===== config.mk =====
export PLATFORM = ihp-sg13g2
export DESIGN_NAME = neokeon_iter_core
export DESIGN_NICKNAME = d
export VERILOG_FILES = /design/src/rtl/neokeon_pkg.sv /design/src/rtl/neokeon_last_round.sv /design/src/rtl/neokeon_round.sv /design/src/rtl/neokeon_iter_core.sv
export SDC_FILE = /design/constraint.sdc
export NUM_CORES = 1
export LEC_CHECK = 0
export BUFFER_PORTS_ARGS = -buffer_cell sg13g2_buf_2
export CORE_ASPECT_RATIO = 1.2
export CORE_MARGIN = 30
export CORE_UTILIZATION = 31
export DETAILED_ROUTE_END_ITERATION = 10
export HOLD_SLACK_MARGIN = 0.1
export PLACE_DENSITY = 0.44
export REMOVE_ABC_BUFFERS = 1
export SYNTH_ARGS = -nofsm -noshare
export SYNTH_HDL_FRONTEND = slang
export SYNTH_HIERARCHICAL = 1
export SYNTH_SLANG_ARGS = --single-unit

===== constraint.sdc =====
create_clock -name inClk -period 2.4 [get_ports inClk]
set_clock_uncertainty 0.2 [all_clocks]
set_input_delay 0.12 -clock inClk [delete_from_list [all_inputs] [get_ports inClk]]
set_output_delay 0.12 -clock inClk [all_outputs]
set_load 0.01 [all_outputs]

===== src/rtl/neokeon_pkg.sv =====
// ------------------------------------------------------------------
// neokeon_pkg -- round constants, FSM encoding, Noekeon step functions
// rev 1.0
// ------------------------------------------------------------------
`default_nettype none

package neokeon_pkg;

  localparam logic [7:0]  RC_INIT        = 8'h80;
  localparam logic [7:0]  RC_FINAL       = 8'hD4;
  localparam logic [7:0]  RC_POLY        = 8'h1B;
  localparam int unsigned NUM_ROUNDS_DEF = 16;

  typedef enum logic [1:0] {
    ST_IDLE  = 2'd0,
    ST_ROUND = 2'd1,
    ST_FINAL = 2'd2,
    ST_DONE  = 2'd3
  } core_state_t;

  function automatic logic [31:0] rotl32(input logic [31:0] x, input int unsigned n);
    return (x << n) | (x >> (32 - n));
  endfunction

  // Round-constant LFSR: doubling in GF(2^8) modulo x^8+x^4+x^3+x+1
  function automatic logic [7:0] rc_step(input logic [7:0] rc);
    return {rc[6:0], 1'b0} ^ (rc[7] ? RC_POLY : 8'h00);
  endfunction

  // Words are big-endian: a0 = bits[127:96], a3 = bits[31:0]
  function automatic logic [127:0] theta(input logic [127:0] k, input logic [127:0] s);
    logic [31:0] a0, a1, a2, a3, t;
    {a0, a1, a2, a3} = s;
    t  = a0 ^ a2;
    t  = t ^ rotl32(t, 8) ^ rotl32(t, 24);
    a1 = a1 ^ t;
    a3 = a3 ^ t;
    a0 = a0 ^ k[127:96];
    a1 = a1 ^ k[95:64];
    a2 = a2 ^ k[63:32];
    a3 = a3 ^ k[31:0];
    t  = a1 ^ a3;
    t  = t ^ rotl32(t, 8) ^ rotl32(t, 24);
    a0 = a0 ^ t;
    a2 = a2 ^ t;
    return {a0, a1, a2, a3};
  endfunction

  function automatic logic [127:0] pi1(input logic [127:0] s);
    return {s[127:96], rotl32(s[95:64], 1), rotl32(s[63:32], 5), rotl32(s[31:0], 2)};
  endfunction

  function automatic logic [127:0] pi2(input logic [127:0] s);
    return {s[127:96], rotl32(s[95:64], 31), rotl32(s[63:32], 27), rotl32(s[31:0], 30)};
  endfunction

  function automatic logic [127:0] gamma(input logic [127:0] s);
    logic [31:0] a0, a1, a2, a3, t;
    {a0, a1, a2, a3} = s;
    a1 = a1 ^ (~a3 & ~a2);
    a0 = a0 ^ (a2 & a1);
    t  = a3;
    a3 = a0;
    a0 = t;
    a2 = a2 ^ a0 ^ a1 ^ a3;
    a1 = a1 ^ (~a3 & ~a2);
    a0 = a0 ^ (a2 & a1);
    return {a0, a1, a2, a3};
  endfunction

endpackage

`default_nettype wire


===== src/rtl/neokeon_last_round.sv =====
// ------------------------------------------------------------------
// neokeon_last_round -- output step: constant1, Theta, constant2 (rev 1.0)
// ------------------------------------------------------------------
`default_nettype none

module neokeon_last_round
  import neokeon_pkg::*;
(
  input  logic [127:0] key,
  input  logic [127:0] state,
  input  logic [31:0]  constant1,
  input  logic [31:0]  constant2,
  output logic [127:0] next_state
);

  assign next_state = theta(key, state ^ {constant1, 96'b0}) ^ {constant2, 96'b0};

endmodule

`default_nettype wire


===== src/rtl/neokeon_round.sv =====
// ------------------------------------------------------------------
// neokeon_round -- one full combinational Noekeon round (rev 1.0)
// ------------------------------------------------------------------
`default_nettype none

module neokeon_round
  import neokeon_pkg::*;
(
  input  logic [127:0] key,
  input  logic [127:0] state,
  input  logic [7:0]   rc,
  output logic [127:0] next_state
);

  logic [127:0] after_theta;

  assign after_theta = theta(key, state ^ {24'b0, rc, 96'b0});
  assign next_state  = pi2(gamma(pi1(after_theta)));

endmodule

`default_nettype wire


===== src/rtl/neokeon_iter_core.sv =====
// ------------------------------------------------------------------
// neokeon_iter_core -- iterative Noekeon encryption, one round per cycle
// rev 1.0
// ------------------------------------------------------------------
`default_nettype none

module neokeon_iter_core
  import neokeon_pkg::*;
#(
  parameter int unsigned NUM_ROUNDS = NUM_ROUNDS_DEF
) (
  input  logic         inClk,
  input  logic         inRstn,
  input  logic         inStart,
  input  logic [127:0] inDataKey,
  input  logic [127:0] inDataState,
  output logic         outBusy,
  output logic         outDone,
  output logic [127:0] outDataState
);

  localparam int unsigned CNT_W = (NUM_ROUNDS > 1) ? $clog2(NUM_ROUNDS) : 1;

  core_state_t      state, state_next;
  logic [127:0]     key_reg, data_reg, result_reg;
  logic [127:0]     round_out, final_out;
  logic [7:0]       rc;
  logic [CNT_W-1:0] round_cnt;
  logic             last_round;

  assign last_round   = (round_cnt == CNT_W'(NUM_ROUNDS - 1));
  assign outDataState = result_reg;

  neokeon_round u_round (
    .key        (key_reg),
    .state      (data_reg),
    .rc         (rc),
    .next_state (round_out)
  );

  // After the last round rc has advanced to the output-step constant
  neokeon_last_round u_last_round (
    .key        (key_reg),
    .state      (data_reg),
    .constant1  ({24'b0, rc}),
    .constant2  (32'b0),
    .next_state (final_out)
  );

  always_ff @(posedge inClk or negedge inRstn) begin
    if (!inRstn) begin
      state <= ST_IDLE;
    end else begin
      state <= state_next;
    end
  end

  always_comb begin
    state_next = state;
    outBusy    = 1'b0;
    outDone    = 1'b0;
    case (state)
      ST_IDLE: begin
        if (inStart) state_next = ST_ROUND;
      end
      ST_ROUND: begin
        outBusy = 1'b1;
        if (last_round) state_next = ST_FINAL;
      end
      ST_FINAL: begin
        outBusy    = 1'b1;
        state_next = ST_DONE;
      end
      ST_DONE: begin
        outDone    = 1'b1;
        state_next = ST_IDLE;
      end
      default: state_next = ST_IDLE;
    endcase
  end

  always_ff @(posedge inClk or negedge inRstn) begin
    if (!inRstn) begin
      key_reg    <= '0;
      data_reg   <= '0;
      result_reg <= '0;
      rc         <= '0;
      round_cnt  <= '0;
    end else begin
      case (state)
        ST_IDLE: begin
          if (inStart) begin
            key_reg   <= inDataKey;
            data_reg  <= inDataState;
            rc        <= RC_INIT;
            round_cnt <= '0;
          end
        end
        ST_ROUND: begin
          data_reg  <= round_out;
          rc        <= rc_step(rc);
          round_cnt <= round_cnt + CNT_W'(1);
        end
        ST_FINAL: result_reg <= final_out;
        default: ;
      endcase
    end
  end

endmodule

`default_nettype wire


==> run_results.csv, run 1 <==
group,metric,value,unit
timing,maxSlewViolCount,0,
setup_path,worst_r2r_path_depth,12,
clock_network,htree_levels,3,
layout,fin_nets,3838,
die,die_x,427,µm
yosys,postSynthCellCount,2458,
hold_path,worstHoldPathCells,3,
grt,grt_pass1_wl,205000,µm
timing,tightest_slew,0.408,ns
drt,drc,0,
grt,grt_pass1_vias,23100,
layout,register_area,19500,µm²
clock_network,cts_tree,"done",
drt,dr.pass1.iters,4,
die,nWellTaps,0,
clock_network,worstSkewPairLatency,0.31,ns
layout,n_fill_cell,9894,
timing,relSlewSlack,83.7,%
drt,wl_per_cell,41.5,µm
layout,final_cell_mix,"xnor2_1, mux2_1, buf_2, dfrbpq_1, buf_1",
die,die_h,500,µm
setup_path,crit_path_start_kind,"flop",
yosys,ys_warn_count,5,
grt,antenna_found_initial,0,
layout,area_growth,26.6,%
place,routabilityCongestion,0.541,
timing,setup_ws,0.0879,ns
die,rows,116,
timing,setup_viol,0,
die,floorplan.initialDensity,31.2,%
hold_path,hold_class,"input pin to flop",
drt,num_vias,20700,
timing,rsz0062_at_grt,"yes",
setup_path,critPathKind,"flop to flop",
timing,fmax,433,MHz
place,place_inst,3211,
yosys,ys_types,32,
clock_network,cts_inserted_buffers,59,
layout,final_util,39.5,%
setup_path,worstPathMaxFanout,3,
drt,final_antenna_net_count,0,
place,dpl.hpwl,126000,µm
yosys,synth-main-ff-cell,"dfrbpq_1",
clock_network,cts.clk_slew.worst_paths,0.03,ns
timing,finalHoldViolCount,1,
setup_path,cp_data_arrival_time,2.30,ns
layout,final_common_cell,"xnor2_1",
layout,n_antenna_cell,0,
layout,fin_cells,3584,
clock_network,ctsLongestPathBuffers,3,
grt,grt_max_degree,9,
setup_path,path_common_cell,"xnor2_1",
place,port-buffer-count,388,
grt,gr-total-overflow,0,
yosys,ys_seq_area_share,38.9,%
layout,multiInputGateArea,29100,µm²
setup_path,crit_chain,"xnor2_1 -> xnor2_1 -> xnor2_1 -> xnor2_1 -> xnor2_1 -> buf_8 -> buf_1 -> nor3_1 -> a221oi_1 -> buf_2 -> mux2_1 -> mux2_1",
clock_network,cts_root_buf,"buf_16",
place,preCtsSetupSlack,-0.0945,ns
drt,first_iter_violations,1042,
setup_path,endpoint_kind,"flop",
grt,grt_usage,8.85,%
layout,drive_above_1_share,14.9,%
flow_run,drv_cap,0,
yosys,synth_area_per_cell,20.4,µm²
drt,wirelength,149000,µm
die,ios,389,
timing,fin_crit_sh,96.3,%
setup_path,required,2.39,ns
drt,viasPerCell,5.79,
die,dieArea,214000,µm²
clock_network,clock_sinks,398,
yosys,ys_ff_latch,398,
timing,timing.hold.ws,-0.0662,ns
status,status,"complete, but fails checks",
setup_path,cp_slowest_cell,"xnor2_1",
status,failed_checks,"hold timing",
die,core,161000,µm²
timing,layout_min_cycle_time,2.31,ns
yosys,syn_area,50100,µm²
setup_path,max_stage_delay,0.27,ns
timing,drv_fanout,0,
metrics by stage:
step	hold slack, ns	setup TNS, ns	area [µm²]
final	-0.0662	0	63400
after CTS	-0.151	-0.0119	63200
after global routing	-0.154	-0.175	63400
after floorplan	0.0170	-913.79	49100
after detailed placement	0.109	-0.0945	55700
after global placement	0.107	-0.108	55700
what timing repair did:
action,CTS,global route
endpoints found under the setup margin,2,35
resized for setup,0,2
pin swaps,4,25
setup buffers,2,25
hold endpoints to repair,274,4
hold buffers,277,3
kinds of logic (layout without fill, tap and decap cells):
| kind of cell | after synthesis | count (layout) | synth area share [%] |
|---|---|---|---|
| and+or+nand+nor | 176 | 176 | 2.99 |
| xor gates and xnor gates | 1146 | 1146 | 33.2 |
| buffers and inverters | 85 | 1156 | 3.05 |
| other | 1 | 56 | 0.0145 |
| DFF | 398 | 398 | 38.9 |
| AOI/OAI and AO/OA | 115 | 115 | 2.36 |
| muxes | 537 | 537 | 19.5 |
layer usage:
layer | global-route usage [%] | vias up | wire, µm
Metal3 | 14.3 | 246 | 66100
Metal4 | 0.179 | 0 | 2220
Metal2 | 21.6 | 9763 | 80300
Metal1 | - | 10700 | -
Metal5 | 0 | - | 0
cells in the mapped netlist (4+ instances only):
cell type,instances,area share [%]
nand2_1,20,0.29
xnor2_1,950,28
dfrbpq_1,398,39
and2_1,21,0.38
buf_8,24,1.1
a22oi_1,13,0.28
a221oi_1,19,0.55
nand3b_1,5,0.13
buf_4,23,0.67
xor2_1,196,5.7
buf_2,4,0.072
or2_1,4,0.072
nor2b_1,25,0.45
a21o_1,4,0.10
a21oi_1,45,0.81
mux2_1,533,19
mux2_2,4,0.16
nor2_1,56,0.81
nand2b_1,12,0.22
o21ai_1,34,0.62
nor3_1,20,0.36
nand3_1,6,0.11
inv_1,19,0.21
buf_1,4,0.058
buf_16,10,0.91
final cells by class:
cell class | count | share of cell area, %
clock buffer | 65 | 4.65
inverter | 20 | 0.174
tie | 56 | 0.641
multi-input combinational | 1974 | 45.8
clock inverter | 1 | 0.0114
timing repair buffer | 1070 | 18.0
sequential | 398 | 30.7
worst paths after layout:
| check | end | slack [ns] | from |
|---|---|---|---|
| worst max-delay path | data_reg[82] | 0.09 | data_reg[86] |
| worst min-delay path | data_reg[76] | -0.07 | inDataState[76] |
| worst max register to register | data_reg[82] | 0.09 | data_reg[86] |
| worst min register to register | outDataState[115] | 0.11 | outDataState[115] |
| max in group asynchronous | key_reg[83] | 0.88 | inRstn |
| min in group asynchronous | outDataState[41] | 0.44 | inRstn |
critical path: cells and delay by family, from the launching register on:
kind | cells | cell delay [ns]
muxes | 2 | 0.20
buffers and inverters | 3 | 0.41
xor gates and xnor gates | 5 | 0.94
AOI/OAI and AO/OA | 1 | 0.14
and+or+nand+nor | 1 | 0.05
DFF | 1 | 0.23
Power of run 1 is left out: the tool's default activity adds up to more than one toggle a clock period on the data nets, which glitch-free logic cannot reach.
==> run 2: changes to the inputs <==
- PLACE_DENSITY: 0.44 -> 0.45
- SYNTH_HIERARCHICAL: 1 -> not set
==> run_results.csv, run 2 <==
group,metric,value,unit
grt,grt_usage,9.64,%
place,routabilityCongestion,0.544,
clock_network,worstSkewPairLatency,0.31,ns
timing,fmax,454,MHz
grt,grt_pass1_wl,193000,µm
drt,final_antenna_net_count,0,
timing,rsz0062_at_grt,"no",
die,rows,106,
drt,wl_metal3,61900,µm
setup_path,crit_buf_inv,1,
place,dpl_cell_area,47700,µm²
drt,first_iter_violations,1038,
grt,antenna_found_initial,0,
setup_path,crit_chain,"xor2_1 -> xnor2_1 -> xnor2_1 -> buf_2 -> xnor2_1 -> mux2_1 -> xnor2_1 -> a22oi_1",
grt,grt_max_degree,9,
setup_path,path_common_cell,"xnor2_1",
setup_path,required,2.38,ns
yosys,yosys-top-cells-area,"dfrbpq_1, xnor2_1, mux2_1",
timing,drv_fanout,0,
drt,metal4_length,3350,µm
grt,gr-total-overflow,0,
drt,dr.pass1.iters,5,
timing,layout_min_cycle_time,2.20,ns
drt,wl_metal2,74600,µm
die,dieArea,183000,µm²
die,die_x,396,µm
place,dpl.hpwl,116000,µm
yosys,syn_area,42000,µm²
yosys,synth_area_per_cell,18.1,µm²
layout,final_common_cell,"xnor2_1",
timing,tightest_slew,0.466,ns
clock_network,clock_sinks,398,
timing,finalHoldViolCount,0,
setup_path,critPathKind,"flop to flop",
drt,wl_per_cell,41.1,µm
die,nWellTaps,0,
drt,drc,0,
grt,grt_pass1_vias,22000,
timing,maxSlewViolCount,0,
yosys,ys_types,29,
setup_path,crit_path_start_kind,"flop",
die,core,134000,µm²
grt,grt_busiest_layer,"Metal2",
grt,metal4_usage,0.232,%
yosys,synth_top_area_cell,"dfrbpq_1",
clock_network,ctsLongestPathBuffers,3,
clock_network,cts_inserted_buffers,59,
yosys,ys_seq_area_share,46.4,%
die,ios,389,
clock_network,htree_levels,3,
yosys,synth-main-ff-cell,"dfrbpq_1",
yosys,synthTopCellsByCount,"xnor2_1, dfrbpq_1, o21ai_1",
layout,n_antenna_cell,0,
layout,area_growth,34.7,%
clock_network,cts.clk_slew.worst_paths,0.03,ns
yosys,ys_warn_count,1,
timing,relSlewSlack,81.4,%
timing,fin_tns_setup,0,ns
yosys,postSynthCellCount,2324,
layout,design_area,56600,µm²
drt,wirelength,140000,µm
setup_path,endpoint_kind,"flop",
drt,num_vias,20600,
timing,setup_viol,0,
die,die_h,463,µm
setup_path,worstPathMaxFanout,6,
timing,fin_crit_sh,91.8,%
setup_path,max_stage_delay,0.34,ns
status,status,"complete, no violations",
yosys,yosys.cell_count.top_type,"xnor2_1",
timing,timing.hold.ws,0.0896,ns
hold_path,hold_class,"flop to flop",
layout,final_cell_mix,"xnor2_1, buf_2, dfrbpq_1, buf_1, dlygate4sd3_1",
flow_run,drv_cap,0,
clock_network,cts_tree,"done",
yosys,ys_ff_latch,398,
place,port-buffer-count,388,
layout,drive_above_1_share,15.6,%
layout,fin_nets,3657,
grt,grtUsagemetal3,15.4,%
setup_path,cp_top_family,"XOR/XNOR gates",
grt,grtUsagemetal2,23.8,%
setup_path,cp_slowest_cell,"xnor2_1",
yosys,synth_top_cell_area_share,46.4,%
setup_path,cp_data_arrival_time,2.18,ns
clock_network,cts_root_buf,"buf_16",
die,floorplan.initialDensity,31.3,%
drt,viasPerCell,6.05,
==> run 2: changes by cell type in the layout (fill, tap and decap cells not counted), moves of 28 or more <==
cell	change
tielo	-56
buf_1	+48
xor2_1	-55
dlygate4sd3_1	+84
xnor2_1	-472
o21ai_1	+232
mux2_1	-323
nand2_1	+189
a22oi_1	+71
nand2b_1	+28
==> run 2: worst paths after layout <==
kind,startpoint,depth (start not counted),slack [ns],to
min,outDataState[33],2,0.09,outDataState[33]
min in group asynchronous,inRstn,3,0.39,outDataState[64]
min reg2reg,outDataState[33],2,0.09,outDataState[33]
max reg2reg,key_reg[10],8,0.20,data_reg[42]
max in group asynchronous,inRstn,6,0.89,outDataState[16]
max,key_reg[10],8,0.20,data_reg[42]
==> run 2: logic make-up (layout without fill, tap and decap cells) <==
family,count (synthesis),count (layout),share of synthesized area [%]
AO/OA/AOI/OAI,441,441,10.4
multiplexers,211,211,9.12
AND/OR/NAND/NOR,446,446,9.15
XOR/XNOR,619,619,21.4
flip-flops,398,398,46.4
buffers and inverters,209,1288,3.54
==> run 2: through the flow <==
stage	util (%)	worst slack (ns)	std cells
5_1_grt	42.1	0.0129	3403
4_1_cts	42.0	0.104	3391
6_report	42.1	0.196	3403
3_3_place_gp	35.5	0.116	2971
3_5_place_dp	35.5	0.107	2971
2_1_floorplan	-	-6.70	2135
==> run 2: per-layer routing <==
layer | vias up | share of wire, %
Metal3 | 392 | 44
Metal5 | - | 0
Metal1 | 10400 | -
Metal2 | 9810 | 53
Metal4 | 0 | 2.4
==> run 2: layout make-up <==
type | count | area (µm²)
clock buffer | 65 | 2950
fill | 8179 | 77800
inverter | 20 | 109
timing repair buffer | 1202 | 13000
clock inverter | 1 | 7.26
multi-input combinational | 1717 | 21000
sequential | 398 | 19500
==> run 2: timing repair <==
action | 4_1_cts | 5_1_grt
hold endpoints to repair | 338 | 10
gates resized for setup | 0 | 0
hold buffers | 354 | 10
setup buffers | 0 | 2
setup endpoints to repair | 0 | 1
==> run 2: worst register-to-register path: cells and delay by family, from the launching register on <==
family	cells	stage delay (ns)
AOI/OAI and AO/OA	1	0.09
xor gates and xnor gates	5	1.17
muxes	1	0.23
DFF	1	0.20
buffers and inverters	1	0.18
Power of run 2 is left out for the same reason.
==> run 3: changes to the inputs <==
- CTS_BUF_LIST: not set -> sg13g2_buf_8
- SKIP_CTS_REPAIR_TIMING: not set -> 1
==> run_results.csv, run 3 (same netlist as run 2, synthesis figures left out) <==
group,metric,value,unit
hold_path,hp-start,"outDataState[120]",
setup_path,crit_chain,"xnor2_1 -> xnor2_1 -> xor2_1 -> xnor2_1 -> buf_1 -> nand2b_1 -> and4_1 -> nor4_1",
timing,rsz0062_at_grt,"no",
die,core,134000,µm²
timing,timing.hold.ws,0.0810,ns
clock_network,cts.clk_slew.worst_paths,0.04,ns
die,ios,389,
drt,wl_metal3,61800,µm
hold_path,worstHoldPathCells,2,
hold_path,hold_end,"outDataState[120]",
setup_path,crit_path_start_kind,"flop",
clock_network,clock_sinks,398,
setup_path,cp_slowest_cell,"xnor2_1",
setup_path,r2r-end,"data_reg[72]",
drt,dr.pass1.iters,4,
setup_path,timing.rr.start,"key_reg[1]",
setup_path,max_stage_delay,0.36,ns
drt,drc,0,
drt,metal4_length,3170,µm
timing,drv_fanout,0,
drt,viasPerCell,6.05,
timing,fin_tns_setup,0,ns
clock_network,cts_tree,"done",
timing,fin_crit_sh,93.4,%
place,port-buffer-count,388,
setup_path,endpoint_kind,"flop",
die,floorplan.initialDensity,31.3,%
place,preCtsSetupSlack,0.107,ns
place,routabilityCongestion,0.544,
clock_network,worstSkewPairLatency,0.36,ns
grt,gr-total-overflow,0,
setup_path,worst_r2r_path_depth,8,
timing,setup_ws,0.159,ns
die,die_x,396,µm
drt,final_antenna_net_count,0,
die,die_h,463,µm
drt,wirelength,139000,µm
setup_path,required,2.40,ns
timing,layout_min_cycle_time,2.24,ns
timing,relSlewSlack,81.1,%
place,dpl.hpwl,116000,µm
setup_path,r2r_slack,0.16,ns
die,dieArea,183000,µm²
hold_path,hold_class,"flop to flop",
setup_path,path_common_cell,"xnor2_1",
grt,grt_pass1_vias,20400,
layout,final_common_cell,"xnor2_1",
timing,maxSlewViolCount,0,
clock_network,htree_levels,3,
clock_network,cts_inserted_buffers,60,
layout,drive_above_1_share,15.6,%
layout,area_growth,31.8,%
timing,fmax,446,MHz
grt,grt_usage,9.40,%
setup_path,cp_data_arrival_time,2.24,ns
timing,tightest_slew,0.475,ns
grt,antenna_found_initial,0,
drt,wl_per_cell,40.8,µm
die,nWellTaps,0,
clock_network,ctsLongestPathBuffers,3,
die,rows,106,
setup_path,critPathKind,"flop to flop",
layout,fin_nets,3668,
clock_network,cts_root_buf,"buf_8",
setup_path,worstPathMaxFanout,6,
grt,grt_pass1_wl,186000,µm
drt,first_iter_violations,1022,
layout,final_cell_mix,"xnor2_1, buf_2, dfrbpq_1, buf_1, dlygate4sd3_1",
layout,n_antenna_cell,0,
flow_run,drv_cap,0,
status,status,"complete, no violations",
timing,setup_viol,0,
grt,grt_max_degree,9,
drt,wl_metal2,74400,µm
timing,finalHoldViolCount,0,
drt,num_vias,20700,
[run 3: changes by cell type in the layout (fill, tap and decap cells not counted)]
cell	delta
buf_16	-65
buf_8	+65
dlygate4sd3_1	+10
inv_1	+4
inv_4	+1
[run 3: cell type report]
class / instances / area [µm²]
repair buffers: 1212 / 13200
fillers: 8279 / 79100
multi-input cells: 1717 / 21000
inverters: 20 / 109
clock inverters: 6 / 39.9
flip-flops and latches: 398 / 19500
clock buffers: 65 / 1530
[run 3: per-layer routing]
| metal | up-vias | track usage (%) | part of all wire [%] |
|---|---|---|---|
| Metal1 | 10400 | - | - |
| Metal2 | 9863 | 23.2 | 53 |
| Metal3 | 406 | 15.1 | 44 |
| Metal4 | 2 | 0.0659 | 2.3 |
| Metal5 | - | 0 | 0.017 |
[run 3: stage by stage]
step / std cells / instance area, µm² / util, %
6_report: 3418 / 55400 / 41.2
5_1_grt: 3418 / 55400 / 41.2
4_1_cts: 3042 / 49200 / 36.6
3_5_place_dp: 2971 / 47700 / 35.5
3_3_place_gp: 2971 / 47700 / 35.5
2_1_floorplan: 2135 / 40600 / -
[run 3: worst max-delay path by stage]
stage,from,end,depth (start not counted)
final,key_reg[1],data_reg[72],8
after global routing,key_reg[1],data_reg[72],8
after CTS,key_reg[28],data_reg[52],8
after detailed placement,key_reg[28],data_reg[52],8
after global placement,key_reg[28],data_reg[52],8
after floorplan,state[0],key_reg[3],2
[run 3: worst max-delay path: cells and delay by family (launching register included)]
kind | cells | cell delay, ns
simple gates | 3 | 0.42
buf+inv | 1 | 0.18
flops | 1 | 0.21
xor+xnor | 4 | 1.08
Power of run 3 is left out for the same reason.
